### config.mk
export PLATFORM = ihp-sg13g2
export DESIGN_NAME = imm_extend_pipe
export DESIGN_NICKNAME = d
export VERILOG_FILES = /design/src/rtl/imm_pkg.sv /design/src/rtl/imm_decode.sv /design/src/rtl/imm_extend_pipe.sv
export SDC_FILE = /design/constraint.sdc
export NUM_CORES = 1
export LEC_CHECK = 0
export ABC_AREA = 1
export BUFFER_PORTS_ARGS = -buffer_cell sg13g2_buf_2
export CAP_MARGIN = 15
export CORE_AREA = 18 18 181 184
export CTS_CLUSTER_DIAMETER = 60
export DETAILED_ROUTE_END_ITERATION = 6
export DIE_AREA = 0 0 199 202
export GPL_ROUTABILITY_DRIVEN = 1
export HOLD_SLACK_MARGIN = 0.1
export PLACE_DENSITY = 0.47
export SLEW_MARGIN = 10
export SYNTH_ARGS = -nofsm -noshare
export SYNTH_HDL_FRONTEND = slang
export SYNTH_HIERARCHICAL = 1
export SYNTH_SLANG_ARGS = --single-unit
### constraint.sdc
create_clock -name clk -period 1.1 [get_ports clk]
set_clock_uncertainty 0.05 [all_clocks]
set_input_delay 0.055 -clock clk [delete_from_list [all_inputs] [get_ports clk]]
set_output_delay 0.055 -clock clk [all_outputs]
set_load 0.05 [all_outputs]
### src/rtl/imm_pkg.sv
// Shared definitions for the immediate extend pipeline: ImmSrc format codes
// and elaboration-time parameter legality checks.
package imm_pkg;

  typedef enum logic [2:0] {
    IMM_I = 3'b000,
    IMM_S = 3'b001,
    IMM_B = 3'b010,
    IMM_J = 3'b011,
    IMM_U = 3'b100
  } imm_src_e;

  function automatic bit xlen_legal(input int unsigned xlen);
    return (xlen == 32) || (xlen == 64);
  endfunction

  function automatic bit depth_legal(input int unsigned depth);
    return (depth >= 2) && ((depth & (depth - 1)) == 0);
  endfunction

endpackage

### src/rtl/imm_decode.sv
// Combinational RISC-V immediate decoder. Input holds instr[31:7]; instr[6:0]
// are taken as zero, so instr[k] maps to i_in[k-7].
module imm_decode
  import imm_pkg::*;
#(
  parameter int unsigned XLEN = 32
) (
  input  logic [24:0]     i_in,
  input  logic [2:0]      i_imm_src,
  output logic [XLEN-1:0] o_imm,
  output logic            o_err
);

  logic [31:0] w_imm32;
  logic        w_sign;

  assign w_sign = i_in[24];

  always_comb begin
    w_imm32 = '0;
    o_err   = 1'b0;
    case (i_imm_src)
      IMM_I:   w_imm32 = {{20{w_sign}}, i_in[24:13]};
      IMM_S:   w_imm32 = {{20{w_sign}}, i_in[24:18], i_in[4:0]};
      IMM_B:   w_imm32 = {{19{w_sign}}, w_sign, i_in[0], i_in[23:18], i_in[4:1], 1'b0};
      IMM_J:   w_imm32 = {{11{w_sign}}, w_sign, i_in[12:5], i_in[13], i_in[23:14], 1'b0};
      IMM_U:   w_imm32 = {i_in[24:5], 12'b0};
      default: o_err   = 1'b1;
    endcase
  end

  // Every legal format is already sign-correct at 32 bits; widen from bit 31.
  assign o_imm = XLEN'(signed'(w_imm32));

endmodule

### src/rtl/imm_extend_pipe.sv
// Immediate decode followed by a DEPTH-entry valid/ready output queue.
// Outputs come only from registered queue state; idle outputs read as zero.
module imm_extend_pipe
  import imm_pkg::*;
#(
  parameter int unsigned XLEN  = 32,
  parameter int unsigned DEPTH = 2,
  parameter int unsigned TAG_W = 5
) (
  input  logic             clk,
  input  logic             rst,
  input  logic             flush,
  input  logic             in_valid,
  output logic             in_ready,
  input  logic [24:0]      in,
  input  logic [2:0]       ImmSrc,
  input  logic [TAG_W-1:0] in_tag,
  output logic             out_valid,
  input  logic             out_ready,
  output logic [XLEN-1:0]  out,
  output logic [TAG_W-1:0] out_tag,
  output logic             imm_err
);

  localparam int unsigned PW = $clog2(DEPTH);
  localparam int unsigned CW = $clog2(DEPTH + 1);

  if (!xlen_legal(XLEN)) begin : g_bad_xlen
    $error("imm_extend_pipe: XLEN must be 32 or 64");
  end
  if (!depth_legal(DEPTH)) begin : g_bad_depth
    $error("imm_extend_pipe: DEPTH must be a power of two >= 2");
  end

  logic [XLEN-1:0]  w_dec_imm;
  logic             w_dec_err;
  logic             w_push;
  logic             w_pop;

  logic [XLEN-1:0]  r_imm [DEPTH];
  logic [TAG_W-1:0] r_tag [DEPTH];
  logic             r_err [DEPTH];
  logic [PW-1:0]    r_wptr;
  logic [PW-1:0]    r_rptr;
  logic [CW-1:0]    r_count;

  imm_decode #(
    .XLEN(XLEN)
  ) u_decode (
    .i_in      (in),
    .i_imm_src (ImmSrc),
    .o_imm     (w_dec_imm),
    .o_err     (w_dec_err)
  );

  assign in_ready  = (r_count < CW'(DEPTH));
  assign out_valid = (r_count != '0);

  // Reset and flush override both handshakes.
  assign w_push = in_valid && in_ready && !rst && !flush;
  assign w_pop  = out_valid && out_ready && !rst && !flush;

  always_ff @(posedge clk) begin
    if (rst || flush) begin
      r_wptr  <= '0;
      r_rptr  <= '0;
      r_count <= '0;
    end else begin
      if (w_push) r_wptr <= r_wptr + 1'b1;
      if (w_pop)  r_rptr <= r_rptr + 1'b1;
      case ({w_push, w_pop})
        2'b10:   r_count <= r_count + 1'b1;
        2'b01:   r_count <= r_count - 1'b1;
        default: r_count <= r_count;
      endcase
    end
  end

  always_ff @(posedge clk) begin
    if (w_push) begin
      r_imm[r_wptr] <= w_dec_imm;
      r_tag[r_wptr] <= in_tag;
      r_err[r_wptr] <= w_dec_err;
    end
  end

  assign out     = out_valid ? r_imm[r_rptr] : '0;
  assign out_tag = out_valid ? r_tag[r_rptr] : '0;
  assign imm_err = out_valid ? r_err[r_rptr] : 1'b0;

endmodule

; Yosys cells after proc, flatten, opt, wreduce, memory -nomap -nowiden
; Memories as Yosys holds them, arrays and structs flattened. A register that Yosys moved wholly into a read port is not among the register bits.
; Cells that the tools add are included.
[word_totals]
regBits = 4
mem_bits_rw = 76
in_bits = 38
output_inout_bits = 40
n_memories = 3
[mem_list]
columns = name, depth, word_bits, read_ports, rd_clocked_by_memory_dff, write_ports, line_no
row1 = r_imm, 2, 32, 1, 1, 1, imm_extend_pipe.sv:40  ; logic [XLEN-1:0] r_imm [DEPTH];
row2 = r_tag, 2, 5, 1, 1, 1, imm_extend_pipe.sv:41  ; logic [TAG_W-1:0] r_tag [DEPTH];
row3 = r_err, 2, 1, 1, 1, 1, imm_extend_pipe.sv:42  ; logic r_err [DEPTH];
[op_classes]
n_addsub = 4
magnitude_cmp = 1
eq_ne = 6
muxes = 14
n_reduce_logical = 13
[op_table]
columns = cell, n
row1 = $pmux W32 S5, 1
row2 = $mux W32, 1
row3 = $mux W1, 10
row4 = $eq A3 B2 Y1 const B, 2
row5 = $logic_and A1 B1 Y1, 6
row6 = $mux W5, 1
row7 = $reduce_or A5 Y1, 1
row8 = $pmux W2 S2, 1
row9 = $reduce_bool A2 Y1, 2
row10 = $eq A3 B1 Y1 const B, 1
row11 = $eq A3 B3 Y1 const B, 1
row12 = $logic_not A3 Y1, 1
row13 = $add A1 B1 Y1 const B, 2
row14 = $add A2 B1 Y2 const B, 1
row15 = $eq A2 B1 Y1 const B, 1
row16 = $eq A2 B2 Y1 const B, 1
row17 = $logic_not A1 Y1, 2
row18 = $lt A2 B2 Y1 const B, 1
row19 = $sub A2 B1 Y2 const B, 1
row20 = $logic_or A1 B1 Y1, 1

; Logic depth before layout (Yosys ltp)
; Gate-level depths: netlist of run 1.
[logic_depth]
word_depth = 6
ltp_mapped = 8

; Hierarchy
; Netlist of run 1, hierarchy kept.
[modules_own_cells]
columns = mod, instances, cells_per_inst, area_per_inst_um2
row1 = imm_extend_pipe, 1, 445, 7136.0
row2 = imm_decode, 1, 85, 682.2

; Worst setup path before layout of run 1
; OpenSTA, ideal clock, no wires.
[synth_path]
kind = flip-flop to output port
startpoint = reg r_count[1]
endpoint = out out[10]
arrival_time_ps = 1178
t_required_ps = 995
slack_ps = -183
path_stages_with_launch = 6
path_cell_list = dfrbpq_1 -> inv_1 -> nand2_1 -> buf_1 -> o21ai_1 -> a21oi_1
[synth_via]
elab_chain_len = 2
[synth_rtl]
columns = item, line_no
row1 = from (decl), imm_extend_pipe.sv:45  ; logic [CW-1:0] r_count;
row2 = from (signal assigned), imm_extend_pipe.sv:72  ; 2'b10: r_count <= r_count + 1'b1;
row3 = from (signal assigned), imm_extend_pipe.sv:73  ; 2'b01: r_count <= r_count - 1'b1;
row4 = from (signal assigned), imm_extend_pipe.sv:74  ; default: r_count <= r_count;
row5 = $reduce_bool A2 Y1, imm_extend_pipe.sv:57  ; assign out_valid = (r_count != '0);
row6 = net out_valid, imm_extend_pipe.sv:18  ; output logic out_valid,
row7 = $mux W32, imm_extend_pipe.sv:87  ; assign out = out_valid ? r_imm[r_rptr] : '0;
row8 = to (decl), imm_extend_pipe.sv:20  ; output logic [XLEN-1:0] out,
; The timed path passes the listed nets, and every way through them passes these cells.

; Worst setup path after layout of run 1
[layout_path]
startpoint = reg r_count[0]
endpoint = out out[6]
[layout_via]
elab_chain_len = 2
[layout_rtl]
columns = item, line_no
row1 = $reduce_bool A2 Y1, imm_extend_pipe.sv:57
row2 = $mux W32, imm_extend_pipe.sv:87
; No other way between the ends.

==> metrics.csv, run 1 <==
stage;metric;value;unit
detailed_routing;antenna_left;0;
finish;layout.nets;837;
power_and_ir_drop;switching_share;18.9;%
worst_setup_path;cp_num_cells;7;
clocking;cts_tree;built;
worst_setup_path;worst-path-buf-inv;4;
grt;grt_pass1_vias;4185;
placement;portBuffers;77;
timing;period_needed;1.18;ns
timing;drv_fanout;1;
logic_synthesis;synth-simple-area-share;13.7;%
worst_setup_path;critPathCaptureType;output pin;
power_and_ir_drop;comb_power_share;11.2;%
power_and_ir_drop;power.density;722;nW/um2
power_and_ir_drop;internal_power;7.47;mW
clocking;cts.sinks;81;
die;core-area;26400;um2
run;max-cap-violations;0;
logic_synthesis;synth_comb_area_leader;compound AO/OA/AOI/OAI gates;
clocking;clockRootBuffer;buf_8;
worst_setup_path;worstSetupStartpointType;flop;
grt;grt_max_degree;17;
detailed_routing;viasPerCell;4.83;
die;n_tap_cell;0;
die;die_height;202;um
power_and_ir_drop;p_leak;976;nW
worst_setup_path;crit_required;1.00;ns
status;violations;fanout limit, setup timing;
grt;grt_antenna_before_repair;0;
power_and_ir_drop;p_clk_share;35.1;%
finish;final_util;48.2;%
finish;fin_area;12700;um2
clocking;insertion_delay;0.30;ns
clocking;cts_buffers;17;
power_and_ir_drop;power.sequential.fraction;53.7;%
logic_synthesis;avgSynthCellArea;14.8;um2
worst_setup_path;reg2reg_slack;-0.02;ns
worst_setup_path;crit_type;flop to output pin;
worst_setup_path;r2r-end;r_imm[0][15];
timing;fmaxAchievable;846;MHz
status;outcome;finished with violations;
worst_setup_path;cp_common_cell;buf_8;
timing;setup_ws;-0.0819;ns
logic_synthesis;syn_area;7820;um2
logic_synthesis;postSynthCellCount;530;
clocking;clockBufferDepth;2;
logic_synthesis;yosys_warnings;4;
worst_setup_path;slowest_delay;0.20;ns
power_and_ir_drop;ir_worst_vdd;8.64;mV
timing;worst_pin_slew;0.182;ns
timing;maxSlewViolCount;0;
finish;antenna_cells;0;
worst_setup_path;rr_worst_depth;8;
power_and_ir_drop;total_power;9.21;mW
worst_setup_path;crit_path_max_fanout;8;
detailed_routing;wl;17.1;mm
worst_setup_path;cp-endpoint;out[6];
worst_setup_path;r2r-start;r_count[1];
detailed_routing;drt_iter0_markers;142;
power_and_ir_drop;p_switching;1.74;mW
die;start_util;29.6;%
placement;hpwl;13.1;mm
logic_synthesis;synth-seq-cells;81;
die;io_pins;78;
die;fp.dieW;199;um
worst_setup_path;arrival;1.08;ns
logic_synthesis;synth_cell_types;19;
timing;setup_violations;41;
logic_synthesis;synth-xor-area-share;0;%
grt;grtUsageTotal;5.74;%
die;dieArea;40200;um2
placement;place_area;9360;um2
logic_synthesis;ys_seq_area_share;50.8;%
finish;seq_area;3970;um2
die;rows;43;
clocking;h-tree-depth;4;
detailed_routing;dr_wl_metal3;7.70;mm
grt;grt_pass1_wl;26.5;mm
detailed_routing;routed-wl-metal4;303;um
finish;drive_gt1_share;30.8;%
placement;dpl_worst_slack;0.0395;ns
finish;fillers;1570;
detailed_routing;vias;3918;
detailed_routing;routed.top_layer;Metal4;
finish;multiInputGateArea;3080;um2
detailed_routing;drc;0;
worst_setup_path;path_cells;inv_4 > nand2_2 > buf_8 > buf_16 > o21ai_1 > a21oi_2 > buf_8;
worst_setup_path;crit_start;r_count[0];
finish;area_delta_synth_final;63.0;%
detailed_routing;routedWlPerCell;21.0;um
logic_synthesis;synthMuxAreaShare;0;%
worst_setup_path;critical-path-top-delay-family;buffers and inverters;
detailed_routing;dr.pass1.iters;5;
worst_hold_path;hp-class;primary input to flop;
grt;globalRoute.totalOverflow;0;
placement;place_congestion;0.524;
placement;placedCellCount;716;
timing;rsz0062_at_grt;yes;
timing;fin_crit_sh;107;%
clocking;path_clk_slew;0.03;ns
logic_synthesis;synth-compound-area-share;22.0;%
timing;slew-limit-headroom;92.7;%
timing;hold_viol_final;0;
finish;final_cells;812;
detailed_routing;wl_metal2;9.06;mm
worst_setup_path;crit_slowest_cell;dfrbpq_2;
[cells in the final DEF, fill, tap and decap left out, drive strengths merged]
cell type      n
dfrbpq        81
buf          177
dlygate4sd3   42
nand2         78
a21oi         79
nor2b          1
nand4          2
dlygate4sd2    1
nand3          8
nor2          52
inv          117
o21ai         93
tiehi         81
[synth_stat cells, drive strengths merged]
library cell	count	area, um2
a21oi	79	875
buf	33	484
dfrbpq	81	3970
inv	102	568
nand2	78	577
nand3	8	72.6
nand4	2	21.8
nor2	52	392
nor2b	1	9.07
o21ai	93	844
tiehi	1	7.26
[cell families (layout without fill, tap and decap cells)]
kind of cell	after synthesis	after routing
AOI/OAI and AO/OA	172	172
buffers and inverters	135	337
DFF	81	81
other	1	81
and+or+nand+nor	141	141
[power groups by stage]
stage | logic, mW | clock network, mW | registers (mW)
6_report | 1.03 | 3.23 | 4.94
5_1_grt | 1.16 | 3.43 | 4.99
4_1_cts | 0.936 | 3.30 | 4.94
3_5_place_dp | 0.766 | 0 | 4.97
3_3_place_gp | 0.749 | 0 | 4.96
2_1_floorplan | 0.581 | 0 | 4.91
[area by class of cell]
class	instances	share of cell area [%]
sequential	81	31.2
timing repair buffer	203	28.9
multi-input combinational	313	24.2
clock buffer	17	5.88
tie	81	4.61
inverter	102	4.58
clock inverter	15	0.641
[worst min-delay path, delay by kind of cell]
kind	cells	cell delay [ns]
buffers and inverters	2	0.15
AND/OR/NAND/NOR	2	0.14
AO/OA/AOI/OAI	1	0.05
[worst min-delay path by stage]
stage / start / endpoint / slack (ns) / depth (start not counted)
floorplan: in_tag[0] / r_tag[1][0] / 0.12 / 2
global placement: in_tag[0] / r_tag[1][0] / 0.20 / 3
detailed placement: in_tag[1] / r_tag[0][1] / 0.21 / 3
CTS: ImmSrc[2] / r_imm[1][0] / 0.11 / 6
global route: ImmSrc[1] / r_imm[1][11] / 0.12 / 5
finish: ImmSrc[1] / r_imm[1][11] / 0.09 / 5
[registers in the layout (all words and copies together), names as in the netlist, named ones only]
signal and flops:
r_imm 64, r_tag 10, r_count 2, r_err 2, r_rptr 1, r_wptr 1
[per-stage QoR]
step	TNS (ns)	hold slack, ns
after CTS	-2.73	0.108
after global routing	-6.87	0.122
after floorplan	0	0.119
after global placement	0	0.203
after detailed placement	0	0.206
final	-1.78	0.0869
[what timing repair did]
action,CTS,global route
setup endpoints to repair,39,100
setup buffers,9,12
resized for setup,138,81
hold buffers,44,0
pin swaps,9,8
hold endpoints to repair,78,0
[routing by layer]
layer   global-route usage (%)  vias up
Metal3                    9.90       36
Metal5                       0        -
Metal2                    13.4     1676
Metal4                       0        0
Metal1                       -     2206
No activity file was read; power rests on OpenSTA's default activity.
==> run 2, diff against run 1 <==
Settings changed: CAP_MARGIN 15 to 20, CORE_AREA 18 18 181 184 to 18 18 159 162, CTS_BUF_LIST set to sg13g2_buf_4 sg13g2_buf_8, DIE_AREA 0 0 199 202 to 0 0 177 180, PLACE_DENSITY 0.47 to 0.59.
==> run 2 against run 1 <==
The flow finishes with violations (fanout limit). Sequential cell count did not move. Core utilization grew 10 points. Die area shrank 21%. Combinational power fell by 9.6%. Via count is 0.64% higher. Critical endpoint is now out[14]. Largest cell class unchanged. Largest power group unchanged.
==> metrics.csv, run 2 (synthesis results as in run 1) <==
stage;metric;value;unit;change
finish;layout_common_cells;inv_1, o21ai_1, tiehi, dfrbpq_1, buf_8;;was inv_1, o21ai_1, tiehi, dfrbpq_1
detailed_routing;viasPerCell;4.98;;was 4.83
grt;grt_pass1_wl;25.3;mm;was 26.5 mm
grt;grtUsageTotal;6.95;%;was 5.74%
timing;worst_pin_slew;0.150;ns;was 0.182 ns
power_and_ir_drop;p_leak;611;nW;was 976 nW
status;violations;fanout limit;;was fanout limit, setup timing
detailed_routing;drc;0;;unchanged
placement;placedCellCount;710;;was 716
die;start_util;39.7;%;was 29.6%
clocking;cts_buffers;17;;unchanged
worst_setup_path;crit_path_max_fanout;8;;unchanged
finish;drive_gt1_share;28.1;%;was 30.8%
finish;final_cells;791;;was 812
clocking;insertion_delay;0.23;ns;was 0.30 ns
finish;antenna_cells;0;;unchanged
finish;multiInputGateArea;3010;um2;was 3080 um2
worst_setup_path;critical-path-top-delay-family;buffers and inverters;;unchanged
worst_setup_path;path_cells;inv_4 > nand2_2 > buf_8 > buf_16 > o21ai_1 > a21oi_2 > buf_8;;unchanged
grt;grt_pass1_vias;4097;;was 4185
detailed_routing;dr.pass1.iters;4;;was 5
run;max-cap-violations;0;;unchanged
timing;fin_crit_sh;99.8;%;was 107%
power_and_ir_drop;total_power;7.86;mW;was 9.21 mW
placement;place_area;9340;um2;was 9360 um2
finish;layout.nets;816;;was 837
detailed_routing;wl;16.4;mm;was 17.1 mm
clocking;path_clk_slew;0.03;ns;about the same
finish;largest_reg_flops;64;;unchanged
finish;fillers;1058;;was 1570
timing;period_needed;1.10;ns;was 1.18 ns
die;dieArea;31900;um2;was 40200 um2
placement;place_congestion;0.525;;was 0.524
power_and_ir_drop;ir_worst_vdd;30.1;mV;was 8.64 mV
timing;maxSlewViolCount;0;;unchanged
timing;setup_violations;0;;was 41
detailed_routing;drt_iter0_markers;131;;was 142
grt;globalRoute.totalOverflow;0;;unchanged
placement;hpwl;12.1;mm;was 13.1 mm
die;core-area;19700;um2;was 26400 um2
clocking;cts_tree;built;;unchanged
die;die_height;180;um;was 202 um
finish;area_delta_synth_final;47.3;%;was 63.0%
detailed_routing;vias;3943;;was 3918
detailed_routing;routedWlPerCell;20.8;um;was 21.0 um
finish;fin_area;11500;um2;was 12700 um2
worst_setup_path;crit_required;1.00;ns;about the same
grt;grt_max_degree;17;;unchanged
worst_setup_path;critPathCaptureType;output pin;;unchanged
clocking;cts.sinks;81;;unchanged
timing;fmaxAchievable;911;MHz;was 846 MHz
worst_setup_path;crit_type;flop to output pin;;unchanged
finish;layout_commonest_cell;inv_1;;unchanged
status;outcome;finished with violations;;unchanged
worst_hold_path;hp-class;primary input to flop;;unchanged
die;n_tap_cell;0;;unchanged
die;io_pins;78;;unchanged
detailed_routing;antenna_left;0;;unchanged
placement;portBuffers;77;;unchanged
die;fp.dieW;177;um;was 199 um
clocking;h-tree-depth;4;;unchanged
power_and_ir_drop;power.density;683;nW/um2;was 722 nW/um2
worst_setup_path;slowest_delay;0.20;ns;about the same
timing;slew-limit-headroom;94.0;%;was 92.7%
worst_setup_path;arrival;0.99;ns;was 1.08 ns
timing;rsz0062_at_grt;yes;;unchanged
finish;largest_registers;r_imm x64, r_tag x10;;unchanged
grt;grt_antenna_before_repair;0;;unchanged
clocking;clockRootBuffer;buf_8;;unchanged
worst_setup_path;worstSetupStartpointType;flop;;unchanged
finish;largest_register;r_imm;;unchanged
worst_setup_path;cp_common_cell;buf_8;;unchanged
die;rows;37;;was 43
worst_setup_path;crit_slowest_cell;dfrbpq_2;;unchanged
timing;hold_viol_final;0;;unchanged
finish;seq_area;3970;um2;about the same
worst_setup_path;worst-path-buf-inv;4;;unchanged
timing;drv_fanout;1;;unchanged
clocking;clockBufferDepth;2;;unchanged
-- run 2: changes by cell type in the layout (fill, tap and decap cells not counted), moves of 2 or more --
cell / delta
a21oi_2: -5
dlygate4sd3_1: -7
a21oi_1: +5
buf_8: +23
nor2_2: -12
buf_16: -34
buf_1: -2
nor2_1: +12
inv_2: +2
-- run 2: per-layer routing --
metal | global-route usage, % | wire length [um] | share of wire [%] | vias up
Metal4 | 0.110 | 202 | 1.2 | 0
Metal1 | - | - | - | 2165
Metal3 | 11.6 | 7130 | 43 | 41
Metal2 | 16.6 | 9110 | 55 | 1737
Metal5 | 0 | 0 | 0 | -
-- run 2: power breakdown --
group          switching, mW  internal [mW]
sequential             0.189           4.74
combinational          0.505          0.426
clock                  0.840           1.17
total                   1.53           6.33
-- run 2: worst register-to-register path, stage by stage, from the launching register on --
cell	delay, ns
dfrbpq_2	0.20
nor2_2	0.10
nand3_1	0.14
buf_2	0.12
buf_8	0.09
buf_1	0.09
buf_4	0.10
o21ai_1	0.08
-- run 2: timing repair --
action,4_1_cts,5_1_grt
setup endpoints to repair,47,85
hold buffers,35,0
gates resized for setup,106,47
setup buffers,0,15
pin swaps,2,12
hold endpoints to repair,57,0
-- run 2: layout make-up --
class	count	area share (%)
sequential	81	34.5
multi-input combinational	313	26.1
timing repair buffer	182	25.1
tie	81	5.10
inverter	102	5.06
clock buffer	17	3.48
clock inverter	15	0.709
-- run 2: worst paths after layout --
path | startpoint | to | slack, ns | cells past startpoint
setup / recovery | r_count[1] | out[14] | 0.002 | 7
hold / removal | ImmSrc[2] | r_err[1] | 0.12 | 5
setup reg to reg | r_count[1] | r_imm[0][17] | 0.01 | 7
hold reg to reg | r_imm[0][28] | r_imm[0][28] | 0.24 | 2
-- run 2: stage by stage --
step	setup slack, ns	hold WS [ns]	setup TNS (ns)	utilization (%)
detailed placement	-0.0154	0.197	-0.0206	47.5
global placement	0.0133	0.194	0	47.5
global route	-0.0811	0.127	-1.99	58.6
CTS	-0.0142	0.100	-0.0400	56.4
floorplan	0.0477	0.119	0	-
finish	0.00225	0.120	0	58.6
==> run 3, diff against run 2 <==
Settings changed: CELL_PAD_IN_SITES_DETAIL_PLACEMENT set to 0, CELL_PAD_IN_SITES_GLOBAL_PLACEMENT set to 1, PLACE_DENSITY 0.59 to 0.79, TNS_END_PERCENT set to 100.
==> run 3 against run 2 <==
Global-route usage hardly changed. Via count is 2.2% higher. Die area stayed put. Core utilization hardly changed. Sequential power about the same. Hold slack improved by 0.014 ns. The flow still finishes with violations (fanout limit). Highest routed layer unchanged.
==> metrics.csv, run 3 (synthesis results as in run 1) <==
stage;metric;value;unit;change
run;max-cap-violations;0;;unchanged
die;dieArea;31900;um2;unchanged
finish;antenna_cells;0;;unchanged
finish;fillers;1061;;was 1058
detailed_routing;routed-wl-metal4;395;um;was 202 um
detailed_routing;antenna_left;0;;unchanged
finish;area_delta_synth_final;47.4;%;was 47.3%
grt;grt_pass1_wl;25.6;mm;was 25.3 mm
detailed_routing;vias;4031;;was 3943
grt;grt_pass1_vias;4115;;was 4097
grt;grt_antenna_before_repair;0;;unchanged
timing;fin_crit_sh;98.1;%;was 99.8%
clocking;clockRootBuffer;buf_8;;unchanged
timing;maxSlewViolCount;0;;unchanged
finish;layout_commonest_cell;inv_1;;unchanged
die;start_util;39.7;%;unchanged
die;fp.dieW;177;um;unchanged
finish;multiInputGateArea;3000;um2;was 3010 um2
finish;largest_reg_flops;64;;unchanged
power_and_ir_drop;ir_worst_vdd;7.95;mV;was 30.1 mV
finish;final_cells;797;;was 791
detailed_routing;dr.pass1.iters;4;;unchanged
timing;worst_pin_slew;0.188;ns;was 0.150 ns
timing;rsz0062_at_grt;yes;;unchanged
finish;largest_register;r_imm;;unchanged
worst_setup_path;worstSetupStartpointType;flop;;unchanged
clocking;path_clk_slew;0.03;ns;about the same
die;n_tap_cell;0;;unchanged
finish;seq_area;3970;um2;about the same
clocking;cts_buffers;17;;unchanged
placement;placedCellCount;717;;was 710
clocking;insertion_delay;0.23;ns;about the same
placement;place_congestion;0.530;;was 0.525
worst_setup_path;crit_required;1.00;ns;about the same
grt;grt_max_degree;17;;unchanged
detailed_routing;routedWlPerCell;20.4;um;was 20.8 um
detailed_routing;wl_metal2;8.91;mm;was 9.11 mm
detailed_routing;viasPerCell;5.06;;was 4.98
die;core-area;19700;um2;unchanged
die;rows;37;;unchanged
detailed_routing;drc;0;;unchanged
status;outcome;finished with violations;;unchanged
placement;portBuffers;77;;unchanged
power_and_ir_drop;power.density;681;nW/um2;was 683 nW/um2
status;violations;fanout limit;;unchanged
finish;drive_gt1_share;27.7;%;was 28.1%
grt;grtUsageTotal;6.94;%;was 6.95%
finish;layout_common_cells;inv_1, o21ai_1, tiehi, dfrbpq_1, nand2_1;;was inv_1, o21ai_1, tiehi, dfrbpq_1, buf_8
detailed_routing;wl;16.2;mm;was 16.4 mm
timing;fmaxAchievable;927;MHz;was 911 MHz
placement;hpwl;12.3;mm;was 12.1 mm
grt;globalRoute.totalOverflow;0;;unchanged
worst_setup_path;reg2reg_slack;0.03;ns;was 0.01 ns
timing;period_needed;1.08;ns;was 1.10 ns
detailed_routing;drt_iter0_markers;167;;was 131
detailed_routing;dr_wl_metal3;6.93;mm;was 7.13 mm
finish;largest_registers;r_imm x64, r_tag x10;;unchanged
power_and_ir_drop;p_leak;608;nW;was 611 nW
timing;drv_fanout;1;;unchanged
finish;layout.nets;822;;was 816
timing;hold_viol_final;0;;unchanged
clocking;cts.sinks;81;;unchanged
clocking;cts_tree;built;;unchanged
worst_hold_path;hp-class;primary input to flop;;unchanged
clocking;clockBufferDepth;2;;unchanged
timing;slew-limit-headroom;92.5;%;was 94.0%
die;die_height;180;um;unchanged
worst_setup_path;arrival;0.97;ns;was 0.99 ns
timing;setup_violations;0;;unchanged
die;io_pins;78;;unchanged
worst_setup_path;crit_type;flop to output pin;;unchanged
clocking;h-tree-depth;4;;unchanged
worst_setup_path;crit_path_max_fanout;8;;unchanged
timing;fin_setup_tns;0;ns;unchanged
worst_setup_path;critPathCaptureType;output pin;;unchanged
-- run 3: cell types whose count changed in the layout (fill, tap and decap cells not counted), moves of 2 or more --
cell / previous run / this run
buf_8: 77 / 62
buf_1: 26 / 34
buf_2: 49 / 55
buf_16: 3 / 8
buf_4: 9 / 13
dlygate4sd3_1: 35 / 33
-- run 3: path summary, 6_finish.rpt --
kind,start,to,cells after the start
worst min register to register,r_imm[0][13],r_imm[0][13],2
worst min-delay path,in[15],r_imm[1][22],5
worst max register to register,r_count[1],r_imm[1][25],7
worst max-delay path,r_count[1],out[28],7
-- run 3: worst max-delay path, cell delays in order, from the launching register on --
cell	delay, ns
dfrbpq_2	0.20
inv_4	0.03
nand2_2	0.06
buf_8	0.10
buf_16	0.07
o21ai_1	0.06
a21oi_2	0.10
buf_8	0.11
-- run 3: final cells by class --
| class | instances | share of cell area [%] |
|---|---|---|
| Clock buffer | 17 | 3.48 |
| Multi-Input combinational cell | 313 | 26.1 |
| Tie cell | 81 | 5.10 |
| Clock inverter | 15 | 0.708 |
| Sequential cell | 81 | 34.5 |
| Timing Repair Buffer | 188 | 25.1 |
| Inverter | 102 | 5.04 |
-- run 3: per-stage QoR --
stage	worst slack [ns]	cell area, um2	total power, mW	utilization [%]	hold slack, ns
2_1_floorplan	0.0477	8510	5.49	-	0.119
3_3_place_gp	0.0666	9350	5.68	47.5	0.199
3_5_place_dp	0.0241	9350	5.73	47.5	0.206
4_1_cts	-0.0225	11200	7.87	57.1	0.119
5_1_grt	-0.0685	11500	8.20	58.6	0.142
6_report	0.0212	11500	7.84	58.6	0.134
-- run 3: layer usage --
| layer | vias to the layer above | track usage, % | share of wire, % |
|---|---|---|---|
| Metal1 | 2178 | - | - |
| Metal2 | 1771 | 17.3 | 55 |
| Metal3 | 82 | 11.0 | 43 |
| Metal4 | 0 | 0 | 2.4 |
| Metal5 | - | 0 | 0 |
-- run 3: power breakdown --
group	switching [mW]	total, mW	internal (mW)
clock	0.817	1.98	1.17
combinational	0.513	0.932	0.418
sequential	0.191	4.93	4.74
-- run 3: repair_timing --
action | 4_1_cts | 5_1_grt
pin swaps | 6 | 6
setup endpoints to repair | 38 | 62
endpoints found under the hold margin | 57 | 0
hold buffers | 33 | 0
setup buffers | 9 | 6
resized for setup | 113 | 41
